<file path="src/rtl/dmem_ctrl.sv">
// Data-memory sequencer: serialises CPU MEM-stage and debug-port accesses onto one
// single-port synchronous RAM, stalling the pipeline until each CPU access completes.

package dmem_pkg;
  // MEM-stage opcodes that access data memory; every other opcode is a non-request.
  localparam logic [5:0] ILW = 6'h23;
  localparam logic [5:0] ISW = 6'h2b;

  typedef enum logic [1:0] {IDLE, ISSUE, WAIT, DONE} state_t;
  typedef enum logic {OWN_CPU, OWN_DBG} owner_t;
endpackage

module dmem_ctrl
  import dmem_pkg::*;
#(
  parameter int ADDR_W     = 6,
  parameter int RD_LAT     = 1,
  parameter int STARVE_MAX = 4
) (
  input  logic              clk,
  input  logic              rst_n,
  input  logic [5:0]        M_op,
  input  logic [31:0]       M_valE,
  input  logic [31:0]       M_valA,
  output logic [31:0]       m_valM,
  output logic              m_stall,
  input  logic              d_req,
  input  logic              d_we,
  input  logic [ADDR_W-1:0] d_addr,
  input  logic [31:0]       d_wdata,
  output logic              d_ack,
  output logic [31:0]       d_rdata,
  output logic              mem_en,
  output logic              mem_we,
  output logic [ADDR_W-1:0] mem_addr,
  output logic [31:0]       mem_wdata,
  input  logic [31:0]       mem_rdata
);

  localparam int CNT_W = (RD_LAT > 1) ? $clog2(RD_LAT) : 1;
  localparam int SC_W  = (STARVE_MAX > 0) ? $clog2(STARVE_MAX + 1) : 1;
  localparam logic [CNT_W-1:0] CNT_INIT = CNT_W'(RD_LAT - 1);
  localparam logic [SC_W-1:0]  SC_LIMIT = SC_W'(STARVE_MAX);

  state_t           state_q, state_d;
  owner_t           owner_q;
  logic             we_q;
  logic [CNT_W-1:0] cnt_q;
  logic [SC_W-1:0]  starve_q;

  logic              cpu_req;
  logic              grant_cpu;
  logic              grant_dbg;
  logic              grant;
  owner_t            grant_owner;
  logic              grant_we;
  logic [ADDR_W-1:0] grant_addr;
  logic [31:0]       grant_wdata;

  // Only the word-address bits of the CPU address reach the RAM.
  logic unused_valE_hi;
  assign unused_valE_hi = ^M_valE[31:ADDR_W];

  // Arbitration: debug wins when the CPU is quiet or has been favoured long enough.
  always_comb begin
    cpu_req     = (M_op == ILW) || (M_op == ISW);
    grant_dbg   = (state_q == IDLE) && d_req && (!cpu_req || (starve_q >= SC_LIMIT));
    grant_cpu   = (state_q == IDLE) && cpu_req && !grant_dbg;
    grant       = grant_dbg || grant_cpu;
    grant_owner = grant_dbg ? OWN_DBG : OWN_CPU;
    grant_we    = grant_dbg ? d_we : (M_op == ISW);
    grant_addr  = grant_dbg ? d_addr : M_valE[ADDR_W-1:0];
    grant_wdata = grant_dbg ? d_wdata : M_valA;
  end

  // NOTE: every output of this block is assigned before the case, so no path can
  // leave one unassigned and infer a latch.
  always_comb begin
    state_d = state_q;
    m_stall = cpu_req && !((state_q == DONE) && (owner_q == OWN_CPU));
    d_ack   = (state_q == DONE) && (owner_q == OWN_DBG);
    case (state_q)
      IDLE:    if (grant) state_d = ISSUE;
      ISSUE:   state_d = we_q ? DONE : WAIT;
      WAIT:    if (cnt_q == '0) state_d = DONE;
      DONE:    state_d = IDLE;
      default: state_d = IDLE;
    endcase
  end

  // NOTE: sequential state uses non-blocking assignments so every register samples
  // pre-edge values regardless of block evaluation order.
  always_ff @(posedge clk or negedge rst_n) begin
    if (!rst_n) begin
      state_q <= IDLE;
      owner_q <= OWN_CPU;
      we_q    <= 1'b0;
      cnt_q   <= '0;
    end else begin
      state_q <= state_d;
      if (grant) begin
        owner_q <= grant_owner;
        we_q    <= grant_we;
      end
      if (state_q == ISSUE) begin
        cnt_q <= CNT_INIT;
      end else if ((state_q == WAIT) && (cnt_q != '0)) begin
        cnt_q <= cnt_q - CNT_W'(1);
      end
    end
  end

  // RAM command registers: enable pulses in ISSUE; address/data hold the latched request.
  always_ff @(posedge clk or negedge rst_n) begin
    if (!rst_n) begin
      mem_en    <= 1'b0;
      mem_we    <= 1'b0;
      mem_addr  <= '0;
      mem_wdata <= '0;
    end else begin
      mem_en <= grant;
      mem_we <= grant && grant_we;
      if (grant) begin
        mem_addr  <= grant_addr;
        mem_wdata <= grant_wdata;
      end
    end
  end

  // Read data lands on the last WAIT cycle; only the owner's result register moves.
  always_ff @(posedge clk or negedge rst_n) begin
    if (!rst_n) begin
      m_valM  <= '0;
      d_rdata <= '0;
    end else if ((state_q == WAIT) && (cnt_q == '0)) begin
      if (owner_q == OWN_CPU) begin
        m_valM <= mem_rdata;
      end else begin
        d_rdata <= mem_rdata;
      end
    end
  end

  // Counts CPU grants that overtook a waiting debug request.
  always_ff @(posedge clk or negedge rst_n) begin
    if (!rst_n) begin
      starve_q <= '0;
    end else if (state_q == IDLE) begin
      if (grant_dbg || !d_req) begin
        starve_q <= '0;
      end else if (grant_cpu && (starve_q != SC_LIMIT)) begin
        starve_q <= starve_q + SC_W'(1);
      end
    end
  end

  a_single_issue : assert property (@(posedge clk) disable iff (!rst_n) mem_en |=> !mem_en);
  a_en_in_issue  : assert property (@(posedge clk) disable iff (!rst_n) mem_en == (state_q == ISSUE));
  a_ack_pulse    : assert property (@(posedge clk) disable iff (!rst_n) d_ack |=> !d_ack);

endmodule

</file>
<file path="config.mk">
export PLATFORM = ihp-sg13g2
export DESIGN_NAME = dmem_ctrl
export DESIGN_NICKNAME = d
export VERILOG_FILES = /design/src/rtl/dmem_ctrl.sv
export SDC_FILE = /design/constraint.sdc
export NUM_CORES = 1
export LEC_CHECK = 0
export BUFFER_PORTS_ARGS = -buffer_cell sg13g2_buf_2
export CAP_MARGIN = 20
export CORE_ASPECT_RATIO = 0.8
export CORE_UTILIZATION = 32
export CTS_CLUSTER_SIZE = 4
export DETAILED_ROUTE_END_ITERATION = 10
export PLACE_DENSITY = 0.56
export SLEW_MARGIN = 40
export SYNTH_ARGS = -nofsm -noshare
export SYNTH_HDL_FRONTEND = slang
export SYNTH_SLANG_ARGS = --single-unit
</file>
<file path="constraint.sdc">
create_clock -name clk -period 2.7 [get_ports clk]
set_clock_uncertainty 0.2 [all_clocks]
set_input_delay 0.27 -clock clk [delete_from_list [all_inputs] [get_ports clk]]
set_output_delay 0.27 -clock clk [all_outputs]
set_load 0.005 [all_outputs]
</file>
# == Word level (Yosys, flattened, before mapping) ==
# Index checks and enable logic that the tools add are counted.
# word_totals
reg_bits,112
in_bits,144
out_inout_bits,106
elab_cells,62
# op_classes
addsub,2
order_cmp,1
eq_ne,8
muxes,12
bitwise_logic,2
n_reduce_logical,26
# ops
cell,count
$mux 32,1
$eq 6x6->1 const B,2
$logic_and 1x1->1,11
$pmux 2 s4,1
$reduce_and 2->1,4
$mux 3,2
$mux 6,1
$mux 1,5
$eq 2x2->1 const B,2
$logic_not 1->1,4
$logic_or 1x1->1,4
$mux 2,2
$ne 2x2->1 const B,2
$reduce_bool 2->1,2
$add 3x1->3 const B,1
$ge 3x3->1 const B,1
$ne 3x3->1 const B,1
$eq 2x1->1 const B,1
$logic_not 2->1,1
$not 1->1,2
$sub 1x1->1 const B,1

# == Depth between registers and ports, before layout ==
# Gate-level depths: netlist (run 1).
# depth
word_depth,10
depth_mapped,8

# == Least setup slack after synthesis (run 1) ==
# Ideal clock, no wire load.
# synth_timing
path_kind,input to register
from,input port M_op[0]
to,register mem_wdata[10]
setup_ps,128
t_arrival_ps,947
t_required_ps,2372
path_slack_ps,1425
cell_stages,8
cell_sequence,and2_1 -> buf_2 -> nand3_1 -> buf_2 -> a21o_1 -> buf_4 -> buf_8 -> a22oi_1
# synth_between
elab_chain_cells,8
elab_cells_between_ends,11
cone_classes,eq/ne: 2; mux: 1; reduce/logical: 8
# synth_rtl
element,line_no,rtl
"start, declared",22,"input logic [5:0] M_op,"
$eq 6x6->1,66,cpu_req = (M_op == ILW) || (M_op == ISW);
$logic_or 1x1->1 (*),66,
$logic_not 1->1,67,grant_dbg = (state_q == IDLE) && d_req && (!cpu_req || (starve_q >= SC_LIMIT));
$logic_or 1x1->1,67,
$logic_and 1x1->1,67,
$logic_not 1->1,68,grant_cpu = (state_q == IDLE) && cpu_req && !grant_dbg;
$logic_and 1x1->1,68,
$logic_or 1x1->1,69,grant = grant_dbg || grant_cpu;
"end signal, assigned",125,mem_wdata <= grant_wdata;
"end, declared",36,"output logic [31:0] mem_wdata,"
# Mark *: on every way between the ends. The rest lies on a longest branch, timed or not.
# A chain may end at the register's enable or synchronous reset.

# == Final worst setup path (run 1) ==
# layout_timing
from,register state_q[0]
to,register mem_wdata[28]
# layout_between
elab_chain_cells,6
elab_cells_between_ends,8
cone_classes,mux: 1; reduce/logical: 7
# layout_rtl
element,line_no,rtl
"start, declared",45,"state_t state_q, state_d;"
"start signal, assigned",100,state_q <= state_d;
$logic_not 2->1 (*),"67, 68",
$logic_and 1x1->1 (2 in series),67,
$logic_not 1->1,68,
$logic_and 1x1->1,68,
$logic_or 1x1->1,69,
# Marked as above.

==> results of run 1 <==
-- through the flow --
step                      utilization [%]  std cells  area, µm²
after global routing                46.06        798      13440
final                               46.06        798      13440
after CTS                           46.06        798      13440
after floorplan                         -        461       9595
after global placement              39.52        710      11530
after detailed placement            39.52        710      11530
-- layout by cell type, fill, tap and decap left out, drive strengths merged --
| cell type | instances |
|---|---|
| a21o | 4 |
| a21oi | 1 |
| a221oi | 40 |
| a22oi | 39 |
| and2 | 40 |
| and4 | 1 |
| buf | 312 |
| dfrbpq | 112 |
| dlygate4sd3 | 71 |
| inv | 45 |
| mux2 | 65 |
| nand2 | 5 |
| nand2b | 3 |
| nand3 | 2 |
| nand3b | 1 |
| nand4 | 3 |
| nor2 | 8 |
| nor3 | 2 |
| nor4 | 2 |
| o21ai | 40 |
| or2 | 1 |
| xor2 | 1 |
-- final cells by class --
cell class                 count  area, µm²
clock buffer                  17      749.3
timing repair buffer         366       3705
multi-input combinational    258       3251
fill                        1672      15740
sequential                   112       5487
inverter                      45      246.8
-- synthesized netlist by cell type (all sizes together) --
master | count | area share (%)
a21o | 4 | 0.53
a21oi | 1 | 0.095
a221oi | 40 | 6.1
a22oi | 39 | 4.4
and2 | 40 | 3.8
and4 | 1 | 0.15
buf | 46 | 6.4
dfrbpq | 112 | 57
inv | 45 | 2.6
mux2 | 65 | 12
nand2 | 5 | 0.38
nand2b | 3 | 0.28
nand3 | 2 | 0.19
nand3b | 1 | 0.13
nand4 | 3 | 0.34
nor2 | 8 | 0.64
nor3 | 2 | 0.34
nor4 | 2 | 0.23
o21ai | 40 | 3.8
or2 | 1 | 0.095
xor2 | 1 | 0.15
-- routing by layer --
| layer | up-vias | track usage (%) | wire (µm) |
|---|---|---|---|
| Metal5 | - | 0 | 24 |
| Metal2 | 2185 | 16.42 | 12110 |
| Metal3 | 72 | 13.04 | 12020 |
| Metal1 | 2421 | - | - |
| Metal4 | 6 | 0 | 332 |
-- sequential cells by signal (all words and copies together), names as in the netlist --
signal and cells:
cnt_q 1, d_rdata 32, m_valM 32, mem_addr 6
mem_en 1, mem_wdata 32, mem_we 1, owner_q 1
starve_q 3, state_q 2, we_q 1
-- cell families (layout without fill, tap and decap cells) --
| group | Yosys count | in the layout | synth area share, % |
|---|---|---|---|
| AOI/OAI and AO/OA | 124 | 124 | 14.87 |
| DFF | 112 | 112 | 57.19 |
| buffers and inverters | 91 | 428 | 8.927 |
| muxes | 65 | 65 | 12.29 |
| and+or+nand+nor | 68 | 68 | 6.563 |
| xor gates and xnor gates | 1 | 1 | 0.1513 |
-- final timing paths --
kind | startpoint | slack [ns] | end
hold reg to reg | starve_q[1] | 0.09 | starve_q[1]
min in group clk | M_op[3] | 0.06 | we_q
hold / removal | rst_n | 0.05 | mem_wdata[1]
setup reg to reg | state_q[0] | 1.10 | mem_wdata[28]
setup / recovery | state_q[0] | 1.10 | mem_wdata[28]
max in group asynchronous | rst_n | 1.54 | mem_wdata[21]
-- power breakdown --
part	switching (W)	internal (W)
Sequential	0.000267	0.00326
Clock	0.000452	0.000887
Combinational	0.000768	0.00102
Total	0.00149	0.00517
-- what timing repair did --
item	CTS	global route
hold endpoints to repair	103	0
gates resized for setup	0	0
setup buffers	0	0
hold buffers	71	0
setup endpoints to repair	0	0
==> metrics.csv, run 1 <==
stage;metric;value;unit
detailed_routing;Starting DRT DRC Count;250;
placement;Port Buffers;223;
clocking;Clk Latency, worst-skew pair;0.29;ns
global_routing;All-Layer GR Usage;7.303;%
timing;Hold Vio Cnt, Final;0;
logic_synthesis;post-synthesis cell count;461;
final_layout;P&R area growth vs syn;40.07;%
clocking;Root Driver;buf_8;
global_routing;initial antenna violation count;0;
die;die width;228.6;µm
logic_synthesis;Synth Warn #;1;
timing;max-fanout violation count;1;
clocking;clock sink count;112;
timing;min Tclk post-route;1.604;ns
worst_setup_path;most frequent CP cell;buf_1;
pwr;total power;0.006658;W
worst_setup_path;WP depth;7;
global_routing;first-pass GRT wire length;36.40;mm
timing;setup TNS;0;ns
worst_setup_path;critical path capture point type;register;
logic_synthesis;Post-Syn Area;9595;µm²
pwr;power per standard cell area;495.4;nW/µm²
clocking;total CTS buffers;17;
die;full die area;43400;µm²
pwr;Peak supply drop;7.787;mV
detailed_routing;Detailed Routing Iterations Pass 1;4;
detailed_routing;Residual DRC;0;
worst_setup_path;critical-path cell list;nor2_1, nand2_1, buf_1, buf_1, buf_1, o21ai_1, a22oi_1;
detailed_routing;Routed WL;24.48;mm
global_routing;largest net degree at the start of global routing;17;
final_layout;share of cells above drive strength 1;30.58;%
pwr;leakage;1097;nW
worst_setup_path;kind of critical path;reg2reg;
min_path;Min-Delay Path Class;in2async;
die;I/O pins;250;
worst_setup_path;worst r2r path cells;7;
detailed_routing;via count;4684;
run_status;violations in the final reports;max-fanout violations;
timing;Finish-stage setup viols;0;
run_status;status;complete, but fails checks;
worst_setup_path;worst-path fanout max;8;
clocking;Clock transition at path regs;0.03;ns
final_layout;final net count;944;
die;die span in y;189.9;µm
die;Rows;40;
die;Initial Util;32.89;%
worst_setup_path;CP top delay family;buffers and inverters;
timing;Slew Limit Fails;0;
worst_setup_path;slowest CP cell;dfrbpq_1;
worst_setup_path;required time at the worst-slack endpoint;2.67;ns
detailed_routing;Vias/cell;5.870;
detailed_routing;wire per inst;30.68;µm
timing;Worst slew margin;84.81;%
global_routing;vias in the first global route;5126;
flow_run;max-cap check violation count;0;
timing;worst hold slack;0.04930;ns
logic_synthesis;Mean Syn Cell Area;20.81;µm²
logic_synthesis;#FFs+latches synth;112;
logic_synthesis;Netlist cell types;26;
placement;DP Worst Slack;0.8199;ns
detailed_routing;ANT nets after route;0;
timing;Slew @ Worst Pin;0.3808;ns
global_routing;remaining global-route overflow;0;
logic_synthesis;Synth Net Count;605;
placement;Final HPWL DP;19.32;mm
placement;Final Wtd Congestion;0.5884;
clocking;CTS tree;built;
timing;RSZ-0062 raised after global routing;no;
timing;fin crit share;59.41;%
worst_setup_path;Max stage delay on crit path;0.23;ns
clocking;CTS Buffer Depth;2;
timing;worst setup margin;1.096;ns
logic_synthesis;post-synthesis sequential area ratio;57.19;%
final_layout;ANT cells;0;
worst_setup_path;Worst Path Buf+Inv;3;
worst_setup_path;crit path DAT;1.57;ns
die;Core ar.;29180;µm²
die;TAP cells;0;
timing;fmax;623.4;MHz
worst_setup_path;CP startpoint kind;register;
clocking;CTS H-Tree Depth;4;
(Power assumes the default switching activity.)
==> inputs of run 2 (changes only) <==
==> constraint.sdc (replaced) <==
create_clock -name clk -period 1.65 [get_ports clk]
set_clock_uncertainty 0.2 [all_clocks]
set_input_delay 0.165 -clock clk [delete_from_list [all_inputs] [get_ports clk]]
set_output_delay 0.165 -clock clk [all_outputs]
set_load 0.005 [all_outputs]
==> metrics.csv, run 2 (synthesized netlist as in run 1, its figures left out) <==
stage;metric;value;unit
detailed_routing;Vias/cell;5.768;
final_layout;commonest non-fill, non-tap cells in the layout;233 x buf_2, 112 x dfrbpq_1, 112 x dlygate4sd3_1, 77 x buf_1, 65 x mux2_1;
clocking;Clk Latency, worst-skew pair;0.29;ns
worst_setup_path;worst-path fanout max;6;
die;full die area;43400;µm²
detailed_routing;Starting DRT DRC Count;265;
timing;Slew Limit Fails;0;
timing;fin crit share;93.75;%
final_layout;flip-flop and latch area;5487;µm²
detailed_routing;Routed WL;25.90;mm
clocking;clock sink count;112;
placement;Final HPWL DP;20.00;mm
timing;fmax;646.4;MHz
worst_setup_path;slowest CP cell;dlygate4sd3_1;
final_layout;most common cell after layout, fill and taps aside;buf_2;
worst_setup_path;Max stage delay on crit path;0.38;ns
timing;Worst slew margin;89.76;%
die;TAP cells;0;
final_layout;Largest regs;d_rdata x32, m_valM x32, mem_wdata x32;
detailed_routing;Residual DRC;0;
placement;Port Buffers;223;
clocking;total CTS buffers;17;
detailed_routing;wire per inst;30.23;µm
worst_setup_path;critical-path cell list;inv_1, and4_2, buf_1, o21ai_1, a22oi_1, dlygate4sd3_1;
clocking;CTS tree;built;
final_layout;cell area after layout;14300;µm²
worst_setup_path;Worst Path Buf+Inv;3;
die;die width;228.6;µm
final_layout;share of cells above drive strength 1;30.34;%
worst_setup_path;required time at the worst-slack endpoint;1.63;ns
die;Initial Util;32.89;%
detailed_routing;Metal4 wire len;378;µm
placement;Placed Area;11710;µm²
die;I/O pins;250;
global_routing;All-Layer GR Usage;7.895;%
worst_setup_path;kind of critical path;reg2reg;
pwr;total power;0.01108;W
final_layout;P&R area growth vs syn;49.00;%
timing;Hold Vio Cnt, Final;0;
clocking;Clock transition at path regs;0.03;ns
detailed_routing;wire length on Metal3;12.49;mm
global_routing;initial antenna violation count;0;
clocking;CTS Buffer Depth;2;
run_status;violations in the final reports;max-fanout violations;
detailed_routing;Detailed Routing Iterations Pass 1;4;
timing;RSZ-0062 raised after global routing;no;
worst_setup_path;critical path capture point type;register;
global_routing;largest net degree at the start of global routing;17;
flow_run;max-cap check violation count;0;
worst_setup_path;crit path DAT;1.53;ns
pwr;Peak supply drop;10.55;mV
placement;Final Wtd Congestion;0.5746;
final_layout;ANT cells;0;
clocking;CTS H-Tree Depth;4;
global_routing;vias in the first global route;5486;
clocking;post-CTS setup buffers;0;
detailed_routing;top sig layer;Metal4;
clocking;Root Driver;buf_8;
worst_setup_path;CP startpoint kind;register;
pwr;leakage;1050;nW
global_routing;first-pass GRT wire length;39.41;mm
detailed_routing;Metal2 wire length;13.03;mm
timing;Finish-stage setup viols;0;
timing;setup TNS;0;ns
timing;Slew @ Worst Pin;0.2568;ns
timing;min Tclk post-route;1.547;ns
run_status;status;complete, but fails checks;
die;Rows;40;
pwr;power per standard cell area;775.4;nW/µm²
final_layout;area taken by multi-input logic gates;3259;µm²
die;die span in y;189.9;µm
timing;worst hold slack;0.02291;ns
global_routing;remaining global-route overflow;0;
final_layout;final net count;1003;
detailed_routing;ANT nets after route;0;
die;Core ar.;29180;µm²
min_path;Min-Delay Path Class;in2reg;
timing;max-fanout violation count;1;
worst_setup_path;CP top delay family;buffers and inverters;
detailed_routing;via count;4943;
final_layout;fillcell total;1668;
[run 2: routing by layer]
metal | track usage [%] | vias to the layer above
Metal1 | - | 2543
Metal2 | 17.90 | 2311
Metal4 | 0 | 0
Metal3 | 13.98 | 89
Metal5 | 0 | -
[run 2: stage by stage]
stage	worst slack, ns	util [%]	std cells
finish	0.1031	49.00	857
global route	0.008600	49.00	857
floorplan	0.4409	-	461
global placement	0.1924	40.13	728
detailed placement	0.1364	40.13	728
CTS	0.05923	49.02	858
[run 2: layout make-up]
cell class                 count  share of cell area [%]
sequential                   112                   38.38
timing repair buffer         425                   31.86
clock buffer                  17                   5.242
multi-input combinational    258                   22.79
inverter                      45                   1.726
[run 2: repair_timing]
item,CTS,global route
gates resized for setup,0,4
endpoints found under the hold margin,109,0
hold buffers,113,0
setup endpoints to repair,0,5
[run 2: where the power goes]
| group | internal [W] | total (W) | switching [W] |
|---|---|---|---|
| registers | 0.00533 | 0.00580 | 0.000464 |
| logic | 0.00181 | 0.00310 | 0.00129 |
| clock network | 0.00145 | 0.00218 | 0.000733 |
| total | 0.00860 | 0.0111 | 0.00248 |
[run 2: worst min-delay path: cells and delay by family]
family	cells	cell delay, ns
AOI/OAI and AO/OA	2	0.15
and+or+nand+nor	1	0.08
buffers and inverters	1	0.06
[run 2: final timing paths]
kind                             start            end  slack, ns  cells after the start
max reg2reg                starve_q[2]   mem_wdata[1]       0.10                      6
min reg2reg                starve_q[1]    starve_q[1]       0.08                      2
min in group asynchronous        rst_n    mem_addr[3]       0.31                      2
max                        starve_q[2]   mem_wdata[1]       0.10                      6
min                        d_wdata[15]  mem_wdata[15]       0.02                      4
max in group asynchronous        rst_n   mem_wdata[8]       0.48                      4
